### src/rtl/stopwatch_lap_controller.sv
// Stopwatch run/stop/clear/lap sequencer with a DEPTH-entry lap buffer and registered FND value select.
// Define AUTO_HOLD_TIMEOUT_EN to release a frozen lap display after HOLD_TICKS idle cycles.
module stopwatch_lap_controller #(
  parameter int VALUE_W    = 14,
  parameter int DEPTH      = 4,
  parameter int HOLD_TICKS = 300_000_000
) (
  input  logic                       clk,
  input  logic                       reset,
  input  logic                       i_run_stop,
  input  logic                       i_clear,
  input  logic                       i_lap,
  input  logic [VALUE_W-1:0]         i_count_value,
  output logic                       o_run,
  output logic                       o_stop,
  output logic                       o_clear,
  output logic [VALUE_W-1:0]         o_value,
  output logic [$clog2(DEPTH+1)-1:0] o_lap_count,
  output logic                       o_lap_full,
  output logic                       o_recall
);

  localparam int CW = $clog2(DEPTH + 1);
  localparam int IW = $clog2(DEPTH);
  localparam logic [CW-1:0] DEPTH_C = CW'(DEPTH);

  typedef enum logic [1:0] {ST_IDLE, ST_RUN, ST_HOLD, ST_STOP} state_t;

  state_t               state_q, state_d;
  logic [VALUE_W-1:0]   value_q, value_d;
  logic [CW-1:0]        lap_cnt_q, lap_cnt_d;
  logic [IW-1:0]        idx_q, idx_d;
  logic                 recall_q, recall_d;
  logic                 clear_q, clear_d;
  logic [VALUE_W-1:0]   lap_mem_q [DEPTH];

  logic                 rs_p, clr_p, lap_p;
  logic                 capture, wr_en, recall_step, full;
  logic [CW-1:0]        idx_inc;

  // Same-cycle pulses: run_stop beats clear beats lap.
  assign rs_p  = i_run_stop;
  assign clr_p = i_clear & ~i_run_stop;
  assign lap_p = i_lap & ~i_run_stop & ~i_clear;

  assign full    = (lap_cnt_q == DEPTH_C);
  assign idx_inc = CW'(idx_q) + CW'(1);

`ifdef AUTO_HOLD_TIMEOUT_EN
  localparam logic [31:0] HOLD_LAST = 32'(HOLD_TICKS - 1);
  logic [31:0] timer_q;
`else
  logic [31:0] unused_hold_ticks;
  assign unused_hold_ticks = 32'(HOLD_TICKS);
`endif

  always_comb begin
    state_d     = state_q;
    lap_cnt_d   = lap_cnt_q;
    idx_d       = idx_q;
    recall_d    = recall_q;
    clear_d     = 1'b0;
    capture     = 1'b0;
    wr_en       = 1'b0;
    recall_step = 1'b0;
    value_d     = i_count_value;

    case (state_q)
      ST_IDLE: begin
        if (rs_p) state_d = ST_RUN;
      end
      ST_RUN, ST_HOLD: begin
        if (rs_p) begin
          state_d = ST_STOP;
          idx_d   = '0;
        end else if (clr_p && state_q == ST_HOLD) begin
          state_d = ST_RUN;
        end else if (lap_p) begin
          // A full buffer still freezes the display; only the store is skipped.
          state_d = ST_HOLD;
          capture = 1'b1;
          if (!full) begin
            wr_en     = 1'b1;
            lap_cnt_d = lap_cnt_q + CW'(1);
          end
        end
`ifdef AUTO_HOLD_TIMEOUT_EN
        else if (state_q == ST_HOLD && timer_q == HOLD_LAST) begin
          state_d = ST_RUN;
        end
`endif
      end
      ST_STOP: begin
        if (rs_p) begin
          state_d  = ST_RUN;
          recall_d = 1'b0;
        end else if (clr_p) begin
          state_d   = ST_IDLE;
          clear_d   = 1'b1;
          lap_cnt_d = '0;
          recall_d  = 1'b0;
          idx_d     = '0;
        end else if (lap_p && lap_cnt_q != '0) begin
          recall_d    = 1'b1;
          recall_step = 1'b1;
          idx_d       = (idx_inc == lap_cnt_q) ? '0 : idx_inc[IW-1:0];
        end
      end
      default: state_d = ST_IDLE;
    endcase

    if (state_d == ST_HOLD) begin
      value_d = capture ? i_count_value : value_q;
    end else if (state_d == ST_STOP && recall_d) begin
      value_d = recall_step ? lap_mem_q[idx_q] : value_q;
    end
  end

  always_ff @(posedge clk or negedge reset) begin
    if (!reset) begin
      state_q   <= ST_IDLE;
      value_q   <= '0;
      lap_cnt_q <= '0;
      idx_q     <= '0;
      recall_q  <= 1'b0;
      clear_q   <= 1'b0;
    end else begin
      state_q   <= state_d;
      value_q   <= value_d;
      lap_cnt_q <= lap_cnt_d;
      idx_q     <= idx_d;
      recall_q  <= recall_d;
      clear_q   <= clear_d;
    end
  end

  // Contents need no reset: lap_cnt_q is the only validity marker.
  always_ff @(posedge clk) begin
    if (wr_en) lap_mem_q[lap_cnt_q[IW-1:0]] <= i_count_value;
  end

`ifdef AUTO_HOLD_TIMEOUT_EN
  always_ff @(posedge clk or negedge reset) begin
    if (!reset) begin
      timer_q <= '0;
    end else if (state_q == ST_HOLD && state_d == ST_HOLD && !capture) begin
      timer_q <= timer_q + 32'd1;
    end else begin
      timer_q <= '0;
    end
  end
`endif

  assign o_run       = (state_q == ST_RUN) || (state_q == ST_HOLD);
  assign o_stop      = ~o_run;
  assign o_clear     = clear_q;
  assign o_value     = value_q;
  assign o_lap_count = lap_cnt_q;
  assign o_lap_full  = full;
  assign o_recall    = recall_q;

endmodule
### config.mk
export PLATFORM = ihp-sg13g2
export DESIGN_NAME = stopwatch_lap_controller
export DESIGN_NICKNAME = d
export VERILOG_FILES = /design/src/rtl/stopwatch_lap_controller.sv
export SDC_FILE = /design/constraint.sdc
export NUM_CORES = 1
export LEC_CHECK = 0
export ABC_AREA = 0
export BUFFER_PORTS_ARGS = -buffer_cell sg13g2_buf_2
export CORE_UTILIZATION = 31
export CTS_CLUSTER_SIZE = 5
export DETAILED_ROUTE_END_ITERATION = 7
export SLEW_MARGIN = 20
export SYNTH_ARGS = -nofsm -noshare
export SYNTH_HDL_FRONTEND = slang
export SYNTH_SLANG_ARGS = --single-unit
### constraint.sdc
create_clock -name clk -period 1.22 [get_ports clk]
set_input_delay 0.122 -clock clk [delete_from_list [all_inputs] [get_ports clk]]
set_output_delay 0.122 -clock clk [all_outputs]
set_load 0.005 [all_outputs]
==> metrics.md, run 1 <==
| Metric | Value |
|---|---|
| Status | finished with violations |
| Failing checks | fanout limit, setup timing |
| Max-fanout violation count | 1 |
| Row cnt | 38 |
| F_max | 0.819 GHz |
| FF/Latch Area | 3870 um^2 |
| Filler cell count | 1,273 |
| Clock Latency Late Sink | 0.30 ns |
| Crit path DAT | 1.40 ns |
| Max VDD drop | 0.00769 V |
| Via count | 2,397 |
| Xor and xnor area share after synthesis | 0.00212 |
| Normalized max-slew margin | 0.904 |
| Fin crit period | 1.22 ns |
| Non-filler cells, final | 405 |
| Vias per cell | 5.92 |
| Routability cong. | 0.461 |
| Initial antenna violation count | 0 |
| Inst Count DP | 383 |
| First-pass GRT wire length | 17,900 um |
| Yosys top cell area share | 0.565 |
| Syn Inst Count | 267 |
| Clock Skew | 0.00863 ns |
| Die Y | 184 um |
| GRT Util Overall | 0.0483 |
| Final Slew Violations | 0 |
| Metal4 wire length | 61 um |
| Pre-CTS setup slack | -0.0271 ns |
| Largest family of logic cells by synthesized area | multiplexers |
| Netlist cell types | 33 |
| Synth top area cells | dfrbpq_1, mux2_1, mux4_1, o21ai_1, buf_4 |
| Crit Path Max Fanout | 5 |
| CTS root buffer | buf_8 |
| R2R depth | 6 |
| Clk slew on worst S/H paths | 0.03 ns |
| Compound-gate portion of the synthesized area | 0.0344 |
| Layout cell share with drive strength beyond 1 | 0.207 |
| Grt ovf | 0 |
| Number of clock sinks | 79 |
| Area grow syn2layout | 24.6% |
| Final Hold Viols | 0 |
| Mux contribution to synthesized area | 0.303 |
| Tightest Hold Check Type | input pin to flip-flop |
| Critical Path RT | 1.40 ns |
| Antenna diode count | 0 |
| WL per Instance | 28.6 um |
| Synth area leader | dfrbpq_1 |
| Unrepaired setup endpoints after global routing | true |
| CTS tree | built |
| CTS H-tree depth | 4 |
| Simple-gate share of the synthesized area | 0.0565 |
| Number of global-route vias before repair | 2,630 |
| DR iter-0 viols | 91 |
| # setup viols final | 1 |
| LEAKAGE | 859 nW |
| Post-DP HPWL | 8690 um |
| Critical Path End Type | flip-flop |
| Metal3 wire length | 5430 um |
| Antenna viol nets, final | 0 |
| Final worst-path setup slack | -0.000796 ns |
| Commonest non-fill, non-tap cells in the layout | mux2_1, dfrbpq_1, tiehi |
| Synthesized flop and latch total | 79 |
| Post-Syn Area | 6840 um^2 |
| Main synth FF type | dfrbpq_1 |
| PortBufs | 40 |
| Register area share after synthesis | 0.565 |
| Tap cells | 0 |
| Die area | 33,700 um^2 |
| Syn Area/Cell | 25.6 um^2 |
| Total of warnings raised by yosys | 1 |
| Die width | 184 um |
| Pin count of the biggest net entering global routing | 17 |
| Worst hold path depth | 2 |
| Multi-input gate area | 2710 um^2 |
| Startpoint types | flip-flop |
| Maxcap violations | 0 |
| Core ar. | 21,300 um^2 |
| # IOs | 41 |
| Residual DRC | 0 |
| Max clock buf depth | 2 |
| Least-Margin Pin Slew | 0.241 ns |
| Commonest non-fill, non-tap cell in the layout | mux2_1 |
| Hold buffers post-CTS | 0 |
| Power per cell area | 1140 nW/um^2 |
| TritonCTS Buffers | 17 |
| Drt pass-1 iters | 4 |
| Wl on Metal2 | 6110 um |
| Period utilisation layout | 1.00 |
| Nets | 425 |
| Crit Path Class | flip-flop to flip-flop |
| Initial Utilization | 0.321 |
| Drt total wl | 11,600 um |
[sequential cells by signal, indices dropped and copies added (netlist names)]
signal	count
idx_q	2
o_lap_count	3
state_q	2
lap_mem_q	56
o_clear	1
o_value	14
o_recall	1
[cells in the mapped netlist, drive strengths merged, types with 4 or more instances]
| cell type | count |
|---|---|
| mux4 | 14 |
| a21oi | 4 |
| mux2 | 85 |
| inv | 6 |
| nor2 | 10 |
| o21ai | 12 |
| nand2 | 6 |
| and2 | 5 |
| a22oi | 4 |
| dfrbpq | 79 |
| buf | 16 |
| or2 | 4 |
| nand2b | 6 |
[where the power goes]
| part | internal, mW | switching, mW |
|---|---|---|
| sequential | 4.83 | 0.317 |
| combinational | 1.13 | 0.653 |
| clock | 1.96 | 0.824 |
| total | 7.93 | 1.79 |
[logic make-up after synthesis]
group	after synthesis
compound gates	23
xor+xnor	1
buf+inv	22
flops	79
mux	99
other cells	1
simple gates	42
[area by class of cell]
type / instances / area share
Inverter: 6 / 0.00383
Clock buffer: 17 / 0.0879
Sequential cell: 79 / 0.454
Tie cell: 56 / 0.0477
Multi-Input combinational cell: 165 / 0.318
Clock inverter: 1 / 0.000638
Timing Repair Buffer: 81 / 0.0875
[path summary, 6_finish.rpt]
| check | from | endpoint | slack (ns) |
|---|---|---|---|
| max in group asynchronous | reset | o_value[10] | 0.82 |
| max | state_q[1] | o_value[7] | -0.0008 |
| min reg2reg | o_value[13] | o_value[13] | 0.31 |
| min in group asynchronous | reset | o_lap_count[0] | 0.08 |
| max reg2reg | state_q[1] | o_value[7] | -0.0008 |
| min | i_count_value[13] | lap_mem_q[1][13] | 0.05 |
[per-stage QoR]
step	hold slack [ns]	TNS (ns)	cell area (um^2)	utilization	power [mW]
after floorplan	0.219	-0.230	7240	-	6.41
after global placement	0.308	0	7720	0.362	6.92
after detailed placement	0.309	-0.195	7720	0.362	6.97
after CTS	0.0289	-0.00133	8510	0.399	9.81
after global routing	0.0243	-2.46	8530	0.400	10.1
final	0.0524	-0.000796	8530	0.400	9.72
[critical path, stage by stage, from the launching register on]
cell and delay, ns:
dfrbpq_2 0.20, xor2_1 0.13, a22oi_1 0.12, o21ai_1 0.18
buf_4 0.18, mux2_1 0.18, mux2_1 0.11
[layer usage]
layer,part of all wire,vias up,GRT usage
Metal1,-,1275,-
Metal3,0.47,19,0.0822
Metal2,0.53,1103,0.114
Metal4,0.0053,0,0
Metal5,0,-,0
[timing repair]
item | CTS | global route
resized for setup | 6 | 3
pin swaps | 3 | 4
endpoints found under the setup margin | 30 | 66
setup buffers | 2 | 2
(Power assumes the default switching activity.)
==> inputs of run 2 (changes only) <==
CORE_UTILIZATION = 50   (was 31)
PLACE_DENSITY = 0.74   (was default)
==> metrics.md, run 2 (synthesized netlist as in run 1, its figures left out) <==
| Metric | Value |
|---|---|
| Initial Utilization | 0.517 |
| Filler cell count | 643 |
| # IOs | 41 |
| WL per Instance | 26.1 um |
| Post-DP HPWL | 8120 um |
| First-pass GRT wire length | 17,000 um |
| Pre-CTS setup slack | 0.00458 ns |
| Fin Hold WS | 0.0180 ns |
| Max VDD drop | 0.0129 V |
| Number of global-route vias before repair | 2,640 |
| Drt total wl | 10,800 um |
| LEAKAGE | 357 nW |
| Layout cell share with drive strength beyond 1 | 0.215 |
| Final Power | 8.60 mW |
| Slowest stage delay, CP | 0.21 ns |
| Max-fanout violation count | 1 |
| Number of clock sinks | 79 |
| Vias per cell | 5.83 |
| CP cell instances | xor2_1, a22oi_1, o21ai_1, buf_4, mux2_1, mux2_1 |
| Inst Count DP | 384 |
| Normalized max-slew margin | 0.905 |
| # setup viols final | 0 |
| Commonest non-fill, non-tap cell in the layout | mux2_1 |
| CTS tree | built |
| Multi-input gate area | 2720 um^2 |
| Worst hold path depth | 2 |
| Most used cell, CP | mux2_1 |
| Final core occ | 0.637 |
| Initial antenna violation count | 0 |
| Residual DRC | 0 |
| Final worst-path setup slack | 0.0253 ns |
| Max clock buf depth | 2 |
| CTS root buffer | buf_4 |
| Non-filler cells, final | 414 |
| CTS H-tree depth | 4 |
| Slowest cell on crit path | dfrbpq_2 |
| Grt ovf | 0 |
| Clk slew on worst S/H paths | 0.03 ns |
| Die Y | 152 um |
| Crit Path Max Fanout | 5 |
| Commonest non-fill, non-tap cells in the layout | mux2_1, dfrbpq_1, tiehi |
| GRT Util Overall | 0.0651 |
| Setup TNS | 0 ns |
| Period utilisation layout | 0.979 |
| Status | finished with violations |
| Drt pass-1 iters | 4 |
| Core ar. | 13,200 um^2 |
| Failing checks | fanout limit |
| R2R depth | 6 |
| Tap cells | 0 |
| Placement-stage cell area | 7740 um^2 |
| Fin crit period | 1.19 ns |
| Pin count of the biggest net entering global routing | 17 |
| Least-Margin Pin Slew | 0.238 ns |
| Nets | 434 |
| Antenna viol nets, final | 0 |
| Routability cong. | 0.497 |
| Die area | 23,100 um^2 |
| Clock Skew | 0.00332 ns |
| Crit path DAT | 1.41 ns |
| Die width | 152 um |
| TritonCTS Buffers | 17 |
| Antenna diode count | 0 |
| F_max | 0.837 GHz |
| Final Hold Viols | 0 |
| Startpoint types | flip-flop |
| DR iter-0 viols | 72 |
| FF/Latch Area | 3870 um^2 |
| Maxcap violations | 0 |
| Area grow syn2layout | 23.1% |
| Final instance area | 8420 um^2 |
| Crit Path Class | flip-flop to flip-flop |
| Critical Path RT | 1.43 ns |
| Max reg flops | 56 |
| Via count | 2,412 |
| Final Slew Violations | 0 |
| PortBufs | 40 |
| Clock Latency Late Sink | 0.33 ns |
| Power per cell area | 1020 nW/um^2 |
| Unrepaired setup endpoints after global routing | true |
| Critical Path End Type | flip-flop |
| Row cnt | 30 |
| Tightest Hold Check Type | input pin to flip-flop |
-- run 2: cell count changes in the layout (fill, tap and decap cells not counted) --
cell	delta
buf_16	-16
buf_8	+20
and2_1	-1
buf_1	-4
and2_2	+1
or2_1	-1
nor2_2	+1
buf_4	+2
buf_2	-4
nor2_1	-1
dlygate4sd3_1	+11
or2_2	+1
-- run 2: what timing repair did --
item,4_1_cts,5_1_grt
endpoints found under the setup margin,6,70
hold endpoints to repair,2,18
hold buffers,1,10
setup buffers,0,1
pin swaps,1,6
gates resized for setup,0,23
-- run 2: per-layer routing --
layer   routed length (um)  track usage  up-vias
Metal5                   0            0        -
Metal4                 262      0.00118        0
Metal3                4990        0.109       43
Metal2                5540        0.156     1081
Metal1                   -            -     1288
-- run 2: path summary, 6_finish.rpt --
kind / start / end / slack, ns
setup reg to reg: state_q[1] / o_value[13] / 0.03
hold / removal: i_count_value[9] / lap_mem_q[3][9] / 0.02
hold reg to reg: o_value[2] / o_value[2] / 0.32
max in group asynchronous: reset / o_value[10] / 0.89
min in group asynchronous: reset / state_q[0] / 0.03
setup / recovery: state_q[1] / o_value[13] / 0.03
-- run 2: where the power goes --
group          total [mW]  internal (mW)  switching (mW)
Sequential           5.15           4.83           0.325
Clock                1.63          0.989           0.642
Combinational        1.81           1.17           0.647
Total                8.60           6.99            1.61
-- run 2: layout make-up --
| class | instances | share of cell area |
|---|---|---|
| Clock buffer | 17 | 0.0465 |
| Tie cell | 56 | 0.0483 |
| Clock inverter | 1 | 0.000646 |
| Inverter | 6 | 0.00388 |
| Multi-Input combinational cell | 165 | 0.323 |
| Timing Repair Buffer | 90 | 0.118 |
| Sequential cell | 79 | 0.460 |
-- run 2: worst max-delay path, delay by kind of cell, from the launching register on --
family,cells,cell delay [ns]
buffers and inverters,1,0.17
muxes,2,0.28
AOI/OAI and AO/OA,2,0.29
xor gates and xnor gates,1,0.13
DFF,1,0.21
==> inputs of run 3 (changes only) <==
BUFFER_PORTS_ARGS = default   (was -buffer_cell sg13g2_buf_2)
DONT_BUFFER_PORTS = 1   (was default)
PLACE_DENSITY = 0.71   (was 0.74)
==> metrics.md, run 3 (synthesized netlist as in run 1, its figures left out) <==
| Metric | Value |
|---|---|
| Tightest Hold Check Type | input pin to flip-flop |
| Critical Path RT | 1.44 ns |
| Area grow syn2layout | 21.7% |
| Failing checks | fanout limit, setup timing |
| R2R setup slack | -0.0001 ns |
| # IOs | 41 |
| # setup viols final | 1 |
| R2R depth | 6 |
| Fin crit period | 1.22 ns |
| Pin count of the biggest net entering global routing | 24 |
| Clock Latency Late Sink | 0.34 ns |
| Die Y | 152 um |
| Reg2reg end | o_value[1] |
| Crit Path Max Fanout | 5 |
| Max-fanout violation count | 1 |
| Residual DRC | 0 |
| Maxcap violations | 0 |
| Least-Margin Pin Slew | 0.283 ns |
| Row cnt | 30 |
| Post-DP HPWL | 7790 um |
| Max reg flops | 56 |
| Initial Utilization | 0.517 |
| Power per cell area | 1020 nW/um^2 |
| Layout cell share with drive strength beyond 1 | 0.134 |
| Unrepaired setup endpoints after global routing | true |
| Commonest non-fill, non-tap cell in the layout | mux2_1 |
| Commonest non-fill, non-tap cells in the layout | mux2_1, dfrbpq_1, tiehi |
| Clk slew on worst S/H paths | 0.03 ns |
| Drt total wl | 11,400 um |
| Vias per cell | 6.11 |
| Non-filler cells, final | 387 |
| Final instance area | 8330 um^2 |
| Nets | 407 |
| Clock Skew | 0.00243 ns |
| Final Hold Viols | 0 |
| Inst Count DP | 337 |
| Critical Path End Type | flip-flop |
| CTS tree | built |
| CTS root buffer | buf_4 |
| Placement-stage cell area | 7330 um^2 |
| Drt pass-1 iters | 4 |
| Crit path from | state_q[1] |
| Startpoint types | flip-flop |
| Number of global-route vias before repair | 2,590 |
| Max clock buf depth | 2 |
| Tap cells | 0 |
| Status | finished with violations |
| CTS H-tree depth | 4 |
| Max VDD drop | 0.00928 V |
| Grt ovf | 0 |
| F_max | 0.820 GHz |
| Final worst-path setup slack | -0.000139 ns |
| Number of clock sinks | 79 |
| First-pass GRT wire length | 17,700 um |
| FF-to-FF Start | state_q[1] |
| Crit path DAT | 1.44 ns |
| TritonCTS Buffers | 17 |
| Die width | 152 um |
| Via count | 2,365 |
| DR iter-0 viols | 90 |
| LEAKAGE | 373 nW |
| Period utilisation layout | 1.00 |
| WL per Instance | 29.5 um |
| GRT Util Overall | 0.0688 |
| Initial antenna violation count | 0 |
| Core ar. | 13,200 um^2 |
| Final Slew Violations | 0 |
| Antenna diode count | 0 |
| Crit path to | o_value[1] |
| Routability cong. | 0.484 |
| Normalized max-slew margin | 0.887 |
| PortBufs | 0 |
| Crit Path Class | flip-flop to flip-flop |
| Antenna viol nets, final | 0 |
| Die area | 23,100 um^2 |
-- run 3: changes by cell type in the layout (fill, tap and decap cells not counted), sizes merged --
cell,before,now
dlygate4sd3,11,24
buf,96,56
-- run 3: worst max-delay path, cell delays in order (launching register included) --
cell      delay (ns)
dfrbpq_2        0.20
xor2_1          0.13
a22oi_1         0.11
o21ai_1         0.18
buf_2           0.18
mux2_1          0.19
mux2_1          0.12
-- run 3: layout make-up --
cell class                 count  area (um^2)
multi-input combinational    165         2720
clock buffer                  17          392
fill                         610         4900
clock inverter                 1         5.44
inverter                       6         32.7
timing repair buffer          63          898
tie                           56          406
sequential                    79         3870
-- run 3: worst min-delay path by stage --
stage / from / endpoint / slack (ns) / cells after the start
2_1_floorplan: reset / idx_q[0] / 0.22 / 0
3_5_place_dp: i_run_stop / o_lap_count[2] / 0.22 / 1
5_1_grt: i_count_value[9] / o_value[9] / 0.003 / 2
6_report: i_count_value[9] / o_value[9] / 0.01 / 2
4_1_cts: i_count_value[4] / o_value[4] / 0.0004 / 2
3_3_place_gp: i_run_stop / o_lap_count[2] / 0.21 / 1
-- run 3: stage by stage --
stage | util | power (mW) | hold slack, ns | setup TNS, ns | setup WS [ns]
floorplan | - | 6.41 | 0.219 | -0.230 | -0.0230
global placement | 0.554 | 6.72 | 0.212 | -0.0223 | -0.00655
detailed placement | 0.554 | 6.76 | 0.215 | -0.0725 | -0.0416
CTS | 0.609 | 8.48 | 0.000413 | 0 | 0.0111
global route | 0.629 | 8.89 | 0.00250 | -2.47 | -0.0830
finish | 0.629 | 8.50 | 0.0143 | -0.000139 | -0.000139
-- run 3: timing repair --
item / 4_1_cts / 5_1_grt
endpoints found under the hold margin: 93 / 5
gates cloned: 0 / 0
hold buffers: 19 / 5
setup endpoints to repair: 10 / 66
resized for setup: 5 / 24
setup buffers: 1 / 2
pin swaps: 4 / 8
-- run 3: layer usage --
metal	up-vias	GRT usage	routed length (um)
Metal5	-	0	0
Metal4	0	0	111
Metal3	24	0.115	5390
Metal2	1108	0.167	5930
Metal1	1233	-	-
-- run 3: where the power goes --
part | internal [mW] | switching, mW | total, mW
Combinational | 1.07 | 0.621 | 1.69
Clock | 0.991 | 0.646 | 1.64
Sequential | 4.83 | 0.344 | 5.17
Total | 6.89 | 1.61 | 8.50
